==> config.mk <==
export PLATFORM = asap7
export DESIGN_NAME = iir_biquad_seq
export DESIGN_NICKNAME = d
export VERILOG_FILES = /design/src/rtl/iir_biquad_seq_pkg.sv /design/src/rtl/iir_biquad_seq_smul_s4.sv /design/src/rtl/iir_biquad_seq.sv
export SDC_FILE = /design/constraint.sdc
export NUM_CORES = 1
export LEC_CHECK = 0
export BUFFER_PORTS_ARGS = -buffer_cell BUFx2_ASAP7_75t_R
export CAP_MARGIN = 20
export CORE_UTILIZATION = 35
export CORNER = BC
export CTS_BUF_LIST = BUFx2_ASAP7_75t_R
export CTS_CLUSTER_SIZE = 25
export DETAILED_ROUTE_END_ITERATION = 16
export SYNTH_ARGS = -nofsm -noshare
export SYNTH_HDL_FRONTEND = slang
export SYNTH_SLANG_ARGS = --single-unit
export TNS_END_PERCENT = 10
==> constraint.sdc <==
# times in ps, capacitances in fF
create_clock -name clk -period 740 [get_ports clk]
set_input_delay 37 -clock clk [delete_from_list [all_inputs] [get_ports clk]]
set_output_delay 37 -clock clk [all_outputs]
set_load 2 [all_outputs]
==> src/rtl/iir_biquad_seq_pkg.sv <==
// Shared definitions for the sequential Direct Form I biquad: FSM encoding,
// default widths and saturation bounds derived from the sample width.
package iir_biquad_seq_pkg;

    typedef enum logic [2:0] {
        ST_IDLE = 3'd0,
        ST_T0   = 3'd1,
        ST_T1   = 3'd2,
        ST_T2   = 3'd3,
        ST_T3   = 3'd4,
        ST_T4   = 3'd5,
        ST_OUT  = 3'd6
    } state_t;

    localparam int DW_DEF    = 4;
    localparam int ACC_W_DEF = 10;
    localparam int SHIFT_DEF = 2;

    function automatic int sat_max(input int dw);
        return (1 << (dw - 1)) - 1;
    endfunction

    function automatic int sat_min(input int dw);
        return -(1 << (dw - 1));
    endfunction

    localparam int SAT_MAX_DEF = (1 << (DW_DEF - 1)) - 1;
    localparam int SAT_MIN_DEF = -(1 << (DW_DEF - 1));

endpackage

==> src/rtl/iir_biquad_seq_smul_s4.sv <==
// Combinational two's-complement DW x DW multiplier with a full 2*DW product.
module smul_s4 #(
    parameter int DW = 4
) (
    input  logic signed [DW-1:0]   i_a,
    input  logic signed [DW-1:0]   i_b,
    output logic signed [2*DW-1:0] o_p
);

    // Operands are widened first so the product is formed at full width.
    assign o_p = (2*DW)'(i_a) * (2*DW)'(i_b);

endmodule

==> src/rtl/iir_biquad_seq.sv <==
// Second-order IIR section (Direct Form I) that time-shares one signed multiplier
// over five cycles per sample, with valid/ready on both sides.
module iir_biquad_seq
    import iir_biquad_seq_pkg::*;
#(
    parameter int DW    = DW_DEF,
    parameter int ACC_W = ACC_W_DEF,
    parameter int SHIFT = SHIFT_DEF
) (
    input  logic                 clk,
    input  logic                 rst_n,
    input  logic                 clr,
    input  logic                 in_valid,
    output logic                 in_ready,
    input  logic signed [DW-1:0] x_in,
    input  logic signed [DW-1:0] b0,
    input  logic signed [DW-1:0] b1,
    input  logic signed [DW-1:0] b2,
    input  logic signed [DW-1:0] a1,
    input  logic signed [DW-1:0] a2,
    output logic                 out_valid,
    input  logic                 out_ready,
    output logic signed [DW-1:0] y_out,
    output logic                 sat
);

    localparam logic signed [ACC_W-1:0] LP_SAT_MAX = ACC_W'(sat_max(DW));
    localparam logic signed [ACC_W-1:0] LP_SAT_MIN = ACC_W'(sat_min(DW));

    state_t                  r_state;
    logic                    r_in_ready;
    logic                    r_out_valid;
    logic signed [DW-1:0]    r_y_out;
    logic                    r_sat;
    logic signed [ACC_W-1:0] r_acc;
    logic signed [DW-1:0]    r_x, r_x1, r_x2, r_y1, r_y2;
    logic signed [DW-1:0]    r_b0, r_b1, r_b2, r_a1, r_a2;

    logic signed [DW-1:0]    w_op_coef;
    logic signed [DW-1:0]    w_op_data;
    logic signed [2*DW-1:0]  w_prod;
    logic signed [ACC_W-1:0] w_prod_ext;
    logic signed [ACC_W-1:0] w_acc_next;
    logic signed [ACC_W-1:0] w_q;

    function automatic logic signed [DW-1:0] f_clip(input logic signed [ACC_W-1:0] q);
        if (q > LP_SAT_MAX)
            f_clip = LP_SAT_MAX[DW-1:0];
        else if (q < LP_SAT_MIN)
            f_clip = LP_SAT_MIN[DW-1:0];
        else
            f_clip = q[DW-1:0];
    endfunction

    function automatic logic f_is_sat(input logic signed [ACC_W-1:0] q);
        return (q > LP_SAT_MAX) || (q < LP_SAT_MIN);
    endfunction

    always_comb begin
        w_op_coef = '0;
        w_op_data = '0;
        case (r_state)
            ST_T0: begin w_op_coef = r_b0; w_op_data = r_x;  end
            ST_T1: begin w_op_coef = r_b1; w_op_data = r_x1; end
            ST_T2: begin w_op_coef = r_b2; w_op_data = r_x2; end
            ST_T3: begin w_op_coef = r_a1; w_op_data = r_y1; end
            ST_T4: begin w_op_coef = r_a2; w_op_data = r_y2; end
            default: ;
        endcase
    end

    smul_s4 #(.DW(DW)) u_mul (
        .i_a (w_op_coef),
        .i_b (w_op_data),
        .o_p (w_prod)
    );

    // Feedback terms are subtracted; in T4 w_acc_next is the finished sum.
    assign w_prod_ext = {{(ACC_W-2*DW){w_prod[2*DW-1]}}, w_prod};
    assign w_acc_next = (r_state == ST_T3 || r_state == ST_T4) ? (r_acc - w_prod_ext)
                                                                : (r_acc + w_prod_ext);
    assign w_q        = w_acc_next >>> SHIFT;

    always_ff @(posedge clk or negedge rst_n) begin
        if (!rst_n) begin
            r_state     <= ST_IDLE;
            r_in_ready  <= 1'b1;
            r_out_valid <= 1'b0;
            r_y_out     <= '0;
            r_sat       <= 1'b0;
            r_acc       <= '0;
            r_x         <= '0;
            r_x1        <= '0;
            r_x2        <= '0;
            r_y1        <= '0;
            r_y2        <= '0;
            r_b0        <= '0;
            r_b1        <= '0;
            r_b2        <= '0;
            r_a1        <= '0;
            r_a2        <= '0;
        end else if (clr) begin
            r_state     <= ST_IDLE;
            r_in_ready  <= 1'b1;
            r_out_valid <= 1'b0;
            r_y_out     <= '0;
            r_sat       <= 1'b0;
            r_acc       <= '0;
            r_x1        <= '0;
            r_x2        <= '0;
            r_y1        <= '0;
            r_y2        <= '0;
        end else begin
            case (r_state)
                ST_IDLE: begin
                    if (in_valid) begin
                        r_x        <= x_in;
                        r_b0       <= b0;
                        r_b1       <= b1;
                        r_b2       <= b2;
                        r_a1       <= a1;
                        r_a2       <= a2;
                        r_acc      <= '0;
                        r_in_ready <= 1'b0;
                        r_state    <= ST_T0;
                    end
                end
                ST_T0: begin r_acc <= w_acc_next; r_state <= ST_T1; end
                ST_T1: begin r_acc <= w_acc_next; r_state <= ST_T2; end
                ST_T2: begin r_acc <= w_acc_next; r_state <= ST_T3; end
                ST_T3: begin r_acc <= w_acc_next; r_state <= ST_T4; end
                ST_T4: begin
                    // The clipped value, not the raw quotient, feeds the recursion.
                    r_acc       <= w_acc_next;
                    r_y_out     <= f_clip(w_q);
                    r_sat       <= f_is_sat(w_q);
                    r_x2        <= r_x1;
                    r_x1        <= r_x;
                    r_y2        <= r_y1;
                    r_y1        <= f_clip(w_q);
                    r_out_valid <= 1'b1;
                    r_state     <= ST_OUT;
                end
                ST_OUT: begin
                    if (out_ready) begin
                        r_out_valid <= 1'b0;
                        r_in_ready  <= 1'b1;
                        r_state     <= ST_IDLE;
                    end
                end
                default: begin
                    r_state     <= ST_IDLE;
                    r_in_ready  <= 1'b1;
                    r_out_valid <= 1'b0;
                end
            endcase
        end
    end

    assign in_ready  = r_in_ready;
    assign out_valid = r_out_valid;
    assign y_out     = r_y_out;
    assign sat       = r_sat;

endmodule

==> results of run 1 <==
==> per-layer routing <==
metal | GRT usage | vias up | part of all wire | wire length, µm
M1 | - | 1608 | - | -
M2 | 0.1568 | 2489 | 0.41 | 500
M5 | 0.01558 | 0 | 0.018 | 22
M6 | 0 | 0 | 0 | 0
M4 | 0.01636 | 26 | 0.058 | 70
M7 | 0 | - | 0 | 0
M3 | 0.1371 | 174 | 0.51 | 622
==> timing repair <==
action                     CTS  global route
setup buffers                0             3
setup endpoints to repair    0             4
hold buffers                22             0
hold endpoints to repair    22             0
==> worst max-delay path, delay by kind of cell, from the launching register on <==
family / cells / cell delay (ps)
buf+inv: 5 / 89
fa+ha+maj: 6 / 228
compound gates: 3 / 56
simple gates: 10 / 215
flops: 1 / 52
xor+xnor: 2 / 51
==> worst paths after layout <==
| check | slack, ps | endpoint | depth (start not counted) | startpoint |
|---|---|---|---|---|
| hold reg to reg | 39 | r_acc[6] | 1 | r_acc[6] |
| setup / recovery | 30 | r_y1[2] | 26 | r_state[0] |
| setup reg to reg | 30 | r_y1[2] | 26 | r_state[0] |
| max in group asynchronous | 629 | in_ready | 1 | rst_n |
| hold / removal | 10 | r_a2[3] | 3 | a2[3] |
| min in group asynchronous | 11 | r_acc[5] | 1 | rst_n |
==> cells by family after synthesis <==
family,Yosys count,share of synthesized area
compound gates,117,0.2157
other cells,1,0.0007346
fa+ha+maj,15,0.04897
simple gates,158,0.2441
buf+inv,69,0.07150
xor+xnor,23,0.06244
flops,56,0.3565
==> cells in the mapped netlist (2+ instances only) <==
library cell,number
OR3x1,25
OR5x1,3
AO22x1,4
OAI22x1,3
OAI21x1,9
NOR3x1,4
INVx1,41
BUFx4f,2
OA21x2,7
AOI22x1,2
NAND3x1,3
DFFASRHQNx1,56
AO21x1,52
AO32x1,5
BUFx2,16
XOR2x2,5
OA211x2,18
AOI21x1,5
AND4x1,2
OR2x2,15
FAx1,13
BUFx3,3
NOR2x1,28
NAND2x1,32
MAJx2,2
BUFx6f,4
OR4x1,2
XNOR2x2,16
AND3x1,21
OA22x2,5
AO22x2,2
AND2x2,22
==> per-stage QoR <==
stage | hold slack, ps | setup slack (ps) | total power [mW]
after CTS | 7.623 | 17.14 | 0.4666
after global placement | 37.89 | 38.28 | 0.4080
final | 10.04 | 30.03 | 0.4738
after global routing | 4.789 | 2.339 | 0.4931
after floorplan | 11.21 | 49.96 | 0.3895
after detailed placement | 38.25 | 25.58 | 0.4111
==> power breakdown <==
| part | switching [mW] | internal (mW) | total (mW) | leakage [nW] |
|---|---|---|---|---|
| logic | 0.149 | 0.142 | 0.291 | 30.7 |
| clock network | 0.0395 | 0.0132 | 0.0527 | 0.391 |
| registers | 0.0181 | 0.112 | 0.130 | 6.02 |
==> area by class of cell <==
class | instances | share of cell area
flip-flops and latches | 56 | 0.3110
tie cells | 56 | 0.03588
repair buffers | 67 | 0.07540
well taps | 96 | 0.04101
clock inverters | 2 | 0.002563
clock buffers | 6 | 0.006408
inverters | 44 | 0.02947
multi-input cells | 313 | 0.4983
==> layout by cell type (no fill, tap or decap), types with 5 or more instances in the layout <==
| cell | count |
|---|---|
| NOR2x1 | 28 |
| OA21x2 | 7 |
| XNOR2x2 | 16 |
| AND2x2 | 22 |
| OA22x2 | 5 |
| BUFx2 | 63 |
| TIEHIx1 | 56 |
| DFFASRHQNx1 | 56 |
| OAI21x1 | 9 |
| INVx1 | 41 |
| AO32x1 | 5 |
| BUFx3 | 8 |
| XOR2x2 | 5 |
| OR2x2 | 15 |
| FAx1 | 13 |
| OR3x1 | 25 |
| OA211x2 | 18 |
| AOI21x1 | 5 |
| AO21x1 | 52 |
| AND3x1 | 21 |
| NAND2x1 | 32 |
==> reports/results.tsv, run 1 <==
stage	metric	value	unit
place	dp_hpwl	897	µm
yosys	async_flop_share	1.000	
outcome	outcome	completed	
drt	drc_errors	0	
finish	n_fill_cell	852	
clock_network	insertion_delay	47	ps
finish	largest-register	r_acc	
floorplanning	ios	36	
global_route	grt_overflow	0	
floorplanning	die_area	226.3	µm²
yosys	synth_cell_types	44	
global_route	track_usage	0.06706	
drt	vias_per_cell	6.714	
finish	stdcell_area	68.26	µm²
finish	layout.nets	585	
finish	instances_no_fill	640	
sta	rsz0062_at_grt	false	
place	dpl-instance-area	65.73	µm²
worst_setup_path	cp-start-kind	flop	
place	gp_congestion	0.5549	
clock_network	max-clock-path-buffers	2	
yosys	syn_inst	439	
finish	multi_input_area	34.02	µm²
floorplanning	fp.dieW	15.04	µm
min_path	min_path_type	primary input to flop	
sta	setup_viol	0	
finish	largest_register_ffs	10	
finish	finish.utilization	0.4047	
sta	hold_viol_final	0	
yosys	ys_seq_elements	56	
sta	finClkSkew	4.940	ps
drt	dr.pass1.iters	2	
clock_network	cts.sinks	56	
worst_setup_path	critical_path_class	flop to flop	
worst_setup_path	worst_setup_path_end_kind	flop	
place	dp_cells	607	
place	port-buffer-count	35	
clock_network	htree_levels	2	
yosys	synth_top_area_frac	0.3565	
floorplanning	core	168.7	µm²
clock_network	clk_pin_slew	39	ps
finish	area_delta_synth_final	14.64	%
sta	max_freq	1409	MHz
clock_network	numCtsBuffers	5	
finish	regArea	21.23	µm²
yosys	netlist_area	59.55	µm²
global_route	grt_pass1_vias	4093	
sta	final_max_slew_viol_count	0	
clock_network	clock-root-buffer	BUFx2	
sta	relSlewSlack	0.2813	
sta	period_needed	710.0	ps
drt	via_count	4297	
drt	ant_nets	0	
floorplanning	fp-row-count	48	
global_route	grt_pass1_wl	1.980	mm
clock_network	cts_tree	built	
worst_setup_path	crit_path_max_incr_delay	65	ps
worst_setup_path	crit_arrival	746	ps
flow_run	cap_viol_max_count	0	
floorplanning	start_util	0.3530	
power	power_density	6941	nW/µm²
sta	final.period_utilization	0.9594	
power	leakage	37.14	nW
power	max-vdd-ir-drop	1.985	mV
yosys	yosys-top-cells-area	DFFASRHQNx1 36%, AO21x1 7.6%, NAND2x1 4.7%	
worst_setup_path	path_common_cell	FAx1	
global_route	grt_start_max_net_pins	57	
worst_setup_path	path_max_fanout	22	
yosys	ys_warn_count	1	
finish	drive_gt1_frac	0.3217	
worst_setup_path	critPathSlowestCell	FAx1	
clock_network	ctsResizeCount	0	
drt	drt-initial-drc-count	111	
sta	worst_pin_slew	230.0	ps
worst_setup_path	critPathRequiredTime	776	ps
yosys	synth_seq_area_share	0.3565	
yosys	postSynthAreaPerCell	0.1356	µm²
floorplanning	die_h	15.04	µm
yosys	synth_flop_cell	DFFASRHQNx1	
finish	diodes	0	
drt	routed_wl	1.216	mm
sta	fin_tns_setup	0	ps
yosys	synth_top_area_cell	DFFASRHQNx1	
drt	wl_per_cell	1.900	µm
(Power assumes the default switching activity.)
==> inputs of run 2 (changes only) <==
--- a/config.mk
+++ b/config.mk
@@ -5,6 +5,7 @@
 export SDC_FILE = /design/constraint.sdc
 export NUM_CORES = 1
 export LEC_CHECK = 0
+export ABC_AREA = 1
 export BUFFER_PORTS_ARGS = -buffer_cell BUFx2_ASAP7_75t_R
 export CAP_MARGIN = 20
 export CORE_UTILIZATION = 35
==> run 2 against run 1 <==
Effect of this change: die area rose by 7.5%; via count is essentially flat; sequential power down 5%; worst hold slack worse by 4.1 ps; fmax up 3.0%; largest power group unchanged.
==> reports/results.tsv, run 2 <==
stage	metric	value	unit	change
worst_setup_path	critical_path_class	flop to flop		
floorplanning	fp.dieW	15.60	µm	+3.7%
clock_network	cts_tree	built		
power	p_comb_frac	0.644		+0.029
sta	relSlewSlack	0.4159		+0.1346
yosys	synth_most_common_cell	INVx1		
power	p_sw_frac	0.4894		+0.05347
drt	ant_nets	0		unchanged
finish	instances_no_fill	689		+7.7%
drt	drc_errors	0		unchanged
yosys	ys_seq_elements	56		unchanged
yosys	syn_inst	489		+11%
finish	drive_gt1_frac	0.2241		-0.09758
place	pre_cts_ws	9.996	ps	-15.59 ps
sta	hold_viol_final	0		unchanged
outcome	outcome	completed		
finish	area_delta_synth_final	13.14	%	
worst_setup_path	critPathSlowestCell	DFFASRHQNx1		
yosys	synth_top_area_cell	DFFASRHQNx1		
finish	largest_register_ffs	10		unchanged
yosys	postSynthAreaPerCell	0.1323	µm²	-2.4%
place	dp_hpwl	1.003	mm	+12%
flow_run	cap_viol_max_count	0		unchanged
clock_network	clock-root-buffer	BUFx2		
worst_setup_path	worst-path-buf-inv	7		+2
yosys	yosys-top-cells-area	DFFASRHQNx1 33%, NAND2x1 6.6%, INVx1 5.9%		
finish	layout_common_cells	88 x INVx1, 56 x DFFASRHQNx1, 56 x TIEHIx1, 49 x NAND2x1, 47 x BUFx2		
sta	max_freq	1451	MHz	+3.0%
finish	largest-register	r_acc		
global_route	grt_start_max_net_pins	57		unchanged
drt	drt-initial-drc-count	68		-39%
min_path	min_path_type	primary input to flop		
yosys	synth_cell_types	33		-25%
sta	fin_ws	50.91	ps	+20.88 ps
sta	period_needed	689.1	ps	-20.88 ps
clock_network	max-clock-path-buffers	2		unchanged
sta	finClkSkew	7.662	ps	+2.721 ps
finish	layout_commonest_cell	INVx1		
floorplanning	core	183.0	µm²	+8.5%
place	gp_congestion	0.5642		+1.7%
worst_setup_path	crit_path_max_incr_delay	74	ps	+9 ps
floorplanning	start_util	0.3536		+0.0005798
drt	dr.pass1.iters	4		+2
worst_setup_path	cp_top_family	adder cells		
drt	vias_per_cell	6.241		-7.0%
place	dp_cells	671		+11%
drt	via_count	4300		+0.070%
power	power_density	6623	nW/µm²	-4.6%
drt	wl_per_cell	1.807	µm	-4.9%
global_route	grt_pass1_wl	2.065	mm	+4.3%
clock_network	clk_pin_slew	41	ps	+2 ps
power	p_sw	0.2373	mW	+15%
finish	diodes	0		unchanged
drt	routed_wl	1.245	mm	+2.4%
sta	rsz0062_at_grt	false		
power	max-vdd-ir-drop	1.579	mV	-20%
clock_network	numCtsBuffers	5		unchanged
worst_setup_path	path_common_cell	FAx1		
sta	final_max_slew_viol_count	0		unchanged
worst_setup_path	critPathRequiredTime	773	ps	-3 ps
worst_setup_path	path_max_fanout	5		-77%
worst_setup_path	crit_arrival	722	ps	-24 ps
clock_network	insertion_delay	48	ps	about the same
sta	setup_viol	0		unchanged
floorplanning	die_h	15.60	µm	+3.7%
yosys	synth_top_area_frac	0.3281		-0.02844
yosys	ys_warn_count	1		unchanged
power	leakage	38.33	nW	+3.2%
global_route	grt_pass1_vias	4267		+4.3%
sta	fin_tns_setup	0	ps	unchanged
finish	finish.utilization	0.4001		-0.004657
worst_setup_path	cp-start-kind	flop		
worst_setup_path	worst_setup_path_end_kind	flop		
place	port-buffer-count	35		unchanged
worst_setup_path	r2r_setup_slack	51	ps	+21 ps
global_route	track_usage	0.06490		-0.002161
finish	layout.nets	631		+7.9%
power	p_seq_frac	0.253		-0.021
yosys	synth_seq_area_share	0.3281		-0.02844
yosys	synth_flop_cell	DFFASRHQNx1		
yosys	netlist_area	64.71	µm²	+8.7%
sta	final.period_utilization	0.9312		-0.02821
floorplanning	die_area	243.2	µm²	+7.5%
power	p_int	0.2475	mW	-7.4%
sta	worst_pin_slew	186.9	ps	-43.08 ps
sta	final.hold.worst_slack	5.913	ps	-4.124 ps
floorplanning	ios	36		unchanged
global_route	grt_overflow	0		unchanged
power	clock_power_share	0.103		-0.008
yosys	synth_commonest_cells	88 x INVx1, 56 x DFFASRHQNx1, 49 x NAND2x1		
clock_network	htree_levels	2		unchanged
yosys	async_flop_share	1.000		unchanged
clock_network	ctsResizeCount	0		unchanged
clock_network	cts.sinks	56		unchanged
floorplanning	fp-row-count	50		+4.2%
==> run 2: worst paths after layout <==
| kind | startpoint | to | depth (start not counted) |
|---|---|---|---|
| worst max-delay path | r_state[1] | sat | 29 |
| worst min-delay path | b1[0] | r_b1[0] | 3 |
| worst max register to register | r_state[1] | sat | 29 |
| worst min register to register | r_x1[1] | r_x2[1] | 2 |
| max in group asynchronous | rst_n | in_ready | 2 |
| min in group asynchronous | rst_n | r_b1[0] | 2 |
==> run 2: cells by family (layout without fill, tap and decap cells) <==
group	count (synthesis)	in the layout	synth area share
AND/OR/NAND/NOR	180	180	0.2963
AO/OA/AOI/OAI	109	109	0.1915
buffers and inverters	107	152	0.08585
flip-flops	56	56	0.3281
XOR/XNOR	22	22	0.05453
adder cells (fa/ha/maj)	14	14	0.04304
other	1	56	0.0006760
==> run 2: final cells by class <==
class | count | area, µm²
fillers | 907 | 109.8
flip-flops and latches | 56 | 21.23
inverters | 92 | 4.097
repair buffers | 53 | 4.082
well taps | 100 | 2.916
multi-input cells | 325 | 37.88
clock buffers | 5 | 0.3645
clock inverters | 2 | 0.1895
tie cells | 56 | 2.449
==> run 2: metrics by stage <==
step	area, µm²	power, mW
5_1_grt	73.21	0.5069
3_3_place_gp	71.73	0.4309
4_1_cts	72.51	0.4826
2_1_floorplan	67.11	0.4040
3_5_place_dp	71.73	0.4332
6_report	73.21	0.4848
==> run 2: per-layer routing <==
| layer | global-route usage | vias up | wire length (µm) |
|---|---|---|---|
| M2 | 0.1412 | 2433 | 487 |
| M5 | 0.01188 | 0 | 22 |
| M7 | 0 | - | 0 |
| M4 | 0.01691 | 24 | 72 |
| M1 | - | 1684 | - |
| M3 | 0.1433 | 159 | 663 |
| M6 | 0 | 0 | 0 |
==> run 2: power by group through the flow <==
stage	Sequential [mW]	Clock [mW]	Combinational, mW
finish	0.123	0.0501	0.312
global route	0.124	0.0546	0.328
CTS	0.124	0.0509	0.308
detailed placement	0.126	0	0.307
global placement	0.126	0	0.305
floorplan	0.124	0	0.280
==> run 2: repair_timing <==
| action | 4_1_cts | 5_1_grt |
|---|---|---|
| hold buffers | 3 | 4 |
| endpoints found under the setup margin | 0 | 4 |
| hold endpoints to repair | 3 | 4 |
| setup buffers | 0 | 4 |
==> run 2: worst min-delay path, stage by stage <==
cell	delay, ps
BUFx2	10
AND3x1	11
AO21x1	12
==> inputs of run 3 (changes only) <==
--- a/config.mk
+++ b/config.mk
@@ -13,6 +13,7 @@
 export CTS_BUF_LIST = BUFx2_ASAP7_75t_R
 export CTS_CLUSTER_SIZE = 25
 export DETAILED_ROUTE_END_ITERATION = 16
+export SKIP_CTS_REPAIR_TIMING = 1
 export SYNTH_ARGS = -nofsm -noshare
 export SYNTH_HDL_FRONTEND = slang
 export SYNTH_SLANG_ARGS = --single-unit
==> constraint.sdc (replaced) <==
# times in ps, capacitances in fF
create_clock -name clk -period 740 [get_ports clk]
set_input_delay 111 -clock clk [delete_from_list [all_inputs] [get_ports clk]]
set_output_delay 111 -clock clk [all_outputs]
set_load 2 [all_outputs]
==> run 3 against run 2 <==
Effect of this change: critical path depth unchanged; non-clock buffer count decreased by 7; register-to-register slack about the same; utilization decreased by 0.28 points; routed wire length decreased by 0.32%; clock power about the same; fmax about the same; sequential share of layout area increased by 0.20 points; total power decreased by 0.19%; clock skew about the same; cell area decreased by 0.70%; critical endpoint unchanged.
==> reports/results.tsv, run 3 (same netlist as run 2, synthesis figures left out) <==
stage	metric	value	unit	change
sta	worst_pin_slew	186.7	ps	-0.2188 ps
min_path	hold_start	r_x1[1]		
sta	fin_tns_setup	0	ps	unchanged
sta	final.period_utilization	0.9311		about the same
finish	diodes	0		unchanged
power	power_density	6657	nW/µm²	+0.51%
sta	relSlewSlack	0.4166		+0.0006840
clock_network	cts.sinks	56		unchanged
floorplanning	core	183.0	µm²	unchanged
sta	hold_viol_final	0		unchanged
drt	dr.pass1.iters	4		unchanged
worst_setup_path	critical_path_class	flop to flop		
sta	finClkSkew	7.619	ps	-0.04278 ps
worst_setup_path	crit_path_max_incr_delay	74	ps	about the same
worst_setup_path	crit_arrival	722	ps	about the same
clock_network	clk_pin_slew	40	ps	about the same
power	leakage	38.02	nW	-0.79%
clock_network	numCtsBuffers	5		unchanged
worst_setup_path	cp.depth	29		unchanged
clock_network	htree_levels	2		unchanged
floorplanning	fp.dieW	15.60	µm	unchanged
finish	drive_gt1_frac	0.2148		-0.009332
sta	setup_viol	0		unchanged
worst_setup_path	rr_endpoint	sat		
clock_network	clock-root-buffer	BUFx2		
min_path	whs_path_depth	2		-1
finish	layout_commonest_cell	INVx1		
place	port-buffer-count	35		unchanged
drt	routed_wl	1.241	mm	-0.32%
finish	area_delta_synth_final	12.35	%	
worst_setup_path	path_common_cell	FAx1		
worst_setup_path	path_max_fanout	5		unchanged
worst_setup_path	cp-start-kind	flop		
sta	final_max_slew_viol_count	0		unchanged
worst_setup_path	r2r_setup_slack	51	ps	about the same
floorplanning	ios	36		unchanged
floorplanning	fp-row-count	50		unchanged
drt	ant_nets	0		unchanged
floorplanning	die_area	243.2	µm²	unchanged
floorplanning	die_h	15.60	µm	unchanged
finish	largest-register	r_acc		
global_route	track_usage	0.06490		unchanged
finish	largest_register_ffs	10		unchanged
worst_setup_path	worst_setup_path_end_kind	flop		
global_route	grt_pass1_vias	4259		-0.19%
floorplanning	start_util	0.3536		unchanged
place	pre_cts_ws	9.996	ps	unchanged
min_path	holdPathEnd	r_x2[1]		
clock_network	insertion_delay	48	ps	about the same
worst_setup_path	reg2regPathDepth	29		unchanged
drt	via_count	4266		-0.79%
drt	wl_per_cell	1.820	µm	+0.70%
sta	period_needed	689.0	ps	-0.09140 ps
sta	fin_ws	51.00	ps	+0.09140 ps
place	gp_congestion	0.5642		unchanged
worst_setup_path	worstReg2RegStart	r_state[1]		
clock_network	max-clock-path-buffers	2		unchanged
sta	max_freq	1451	MHz	about the same
drt	vias_per_cell	6.255		+0.23%
worst_setup_path	worst-path-buf-inv	7		unchanged
finish	layout.nets	624		-1.1%
power	max-vdd-ir-drop	1.580	mV	about the same
place	dp_hpwl	1.003	mm	unchanged
global_route	grt_start_max_net_pins	57		unchanged
drt	drc_errors	0		unchanged
drt	drt-initial-drc-count	83		+22%
worst_setup_path	cp_top_family	adder cells		
sta	rsz0062_at_grt	false		
min_path	min_path_type	flop to flop		
outcome	outcome	completed		
global_route	grt_overflow	0		unchanged
worst_setup_path	critPathRequiredTime	773	ps	about the same
flow_run	cap_viol_max_count	0		unchanged
clock_network	cts_tree	built		
finish	layout_common_cells	88 x INVx1, 56 x DFFASRHQNx1, 56 x TIEHIx1, 49 x NAND2x1, 40 x BUFx2		
worst_setup_path	critPathSlowestCell	DFFASRHQNx1		
global_route	grt_pass1_wl	2.066	mm	about the same
[run 3: final cells by class]
| cell class | instances | area, µm² |
|---|---|---|
| repair buffers | 46 | 3.572 |
| flip-flops and latches | 56 | 21.23 |
| fillers | 907 | 110.3 |
| clock buffers | 5 | 0.3645 |
| clock inverters | 2 | 0.1895 |
| multi-input cells | 325 | 37.88 |
| inverters | 92 | 4.097 |
| tie cells | 56 | 2.449 |
| well taps | 100 | 2.916 |
[run 3: worst max path at each step]
| stage | from | to | slack [ps] |
|---|---|---|---|
| after global routing | r_state[1] | sat | 22 |
| after CTS | r_state[0] | sat | 2 |
| after detailed placement | r_state[0] | sat | 10 |
| final | r_state[1] | sat | 51 |
| after global placement | r_state[0] | sat | 21 |
| after floorplan | r_state[0] | sat | 64 |
[run 3: layer usage]
| metal | part of all wire | routed length [µm] | vias to the layer above | global-route usage |
|---|---|---|---|---|
| M1 | - | - | 1670 | - |
| M2 | 0.39 | 487 | 2412 | 0.1414 |
| M3 | 0.53 | 659 | 160 | 0.1433 |
| M4 | 0.058 | 72 | 24 | 0.01674 |
| M5 | 0.018 | 22 | 0 | 0.01188 |
| M6 | 0 | 0 | 0 | 0 |
| M7 | 0 | 0 | - | 0 |
[run 3: metrics by stage]
step | instances | cell area, µm² | util | hold slack [ps] | power (mW)
floorplan | 544 | 67.11 | - | 45.77 | 0.4040
global placement | 671 | 71.73 | 0.3920 | 46.82 | 0.4309
detailed placement | 671 | 71.73 | 0.3920 | 47.45 | 0.4332
CTS | 678 | 72.29 | 0.3951 | 45.44 | 0.4822
global route | 682 | 72.70 | 0.3973 | 46.58 | 0.5061
finish | 682 | 72.70 | 0.3973 | 46.68 | 0.4839
[run 3: report_power, final]
group,internal [mW],total (mW),switching [mW]
logic,0.125,0.311,0.186
registers,0.110,0.123,0.0128
clock network,0.0116,0.0501,0.0386
[run 3: worst min-delay path, stage by stage, from the launching register on]
cell	delay (ps)
DFFASRHQNx1	42
INVx1	10
AO22x1	16
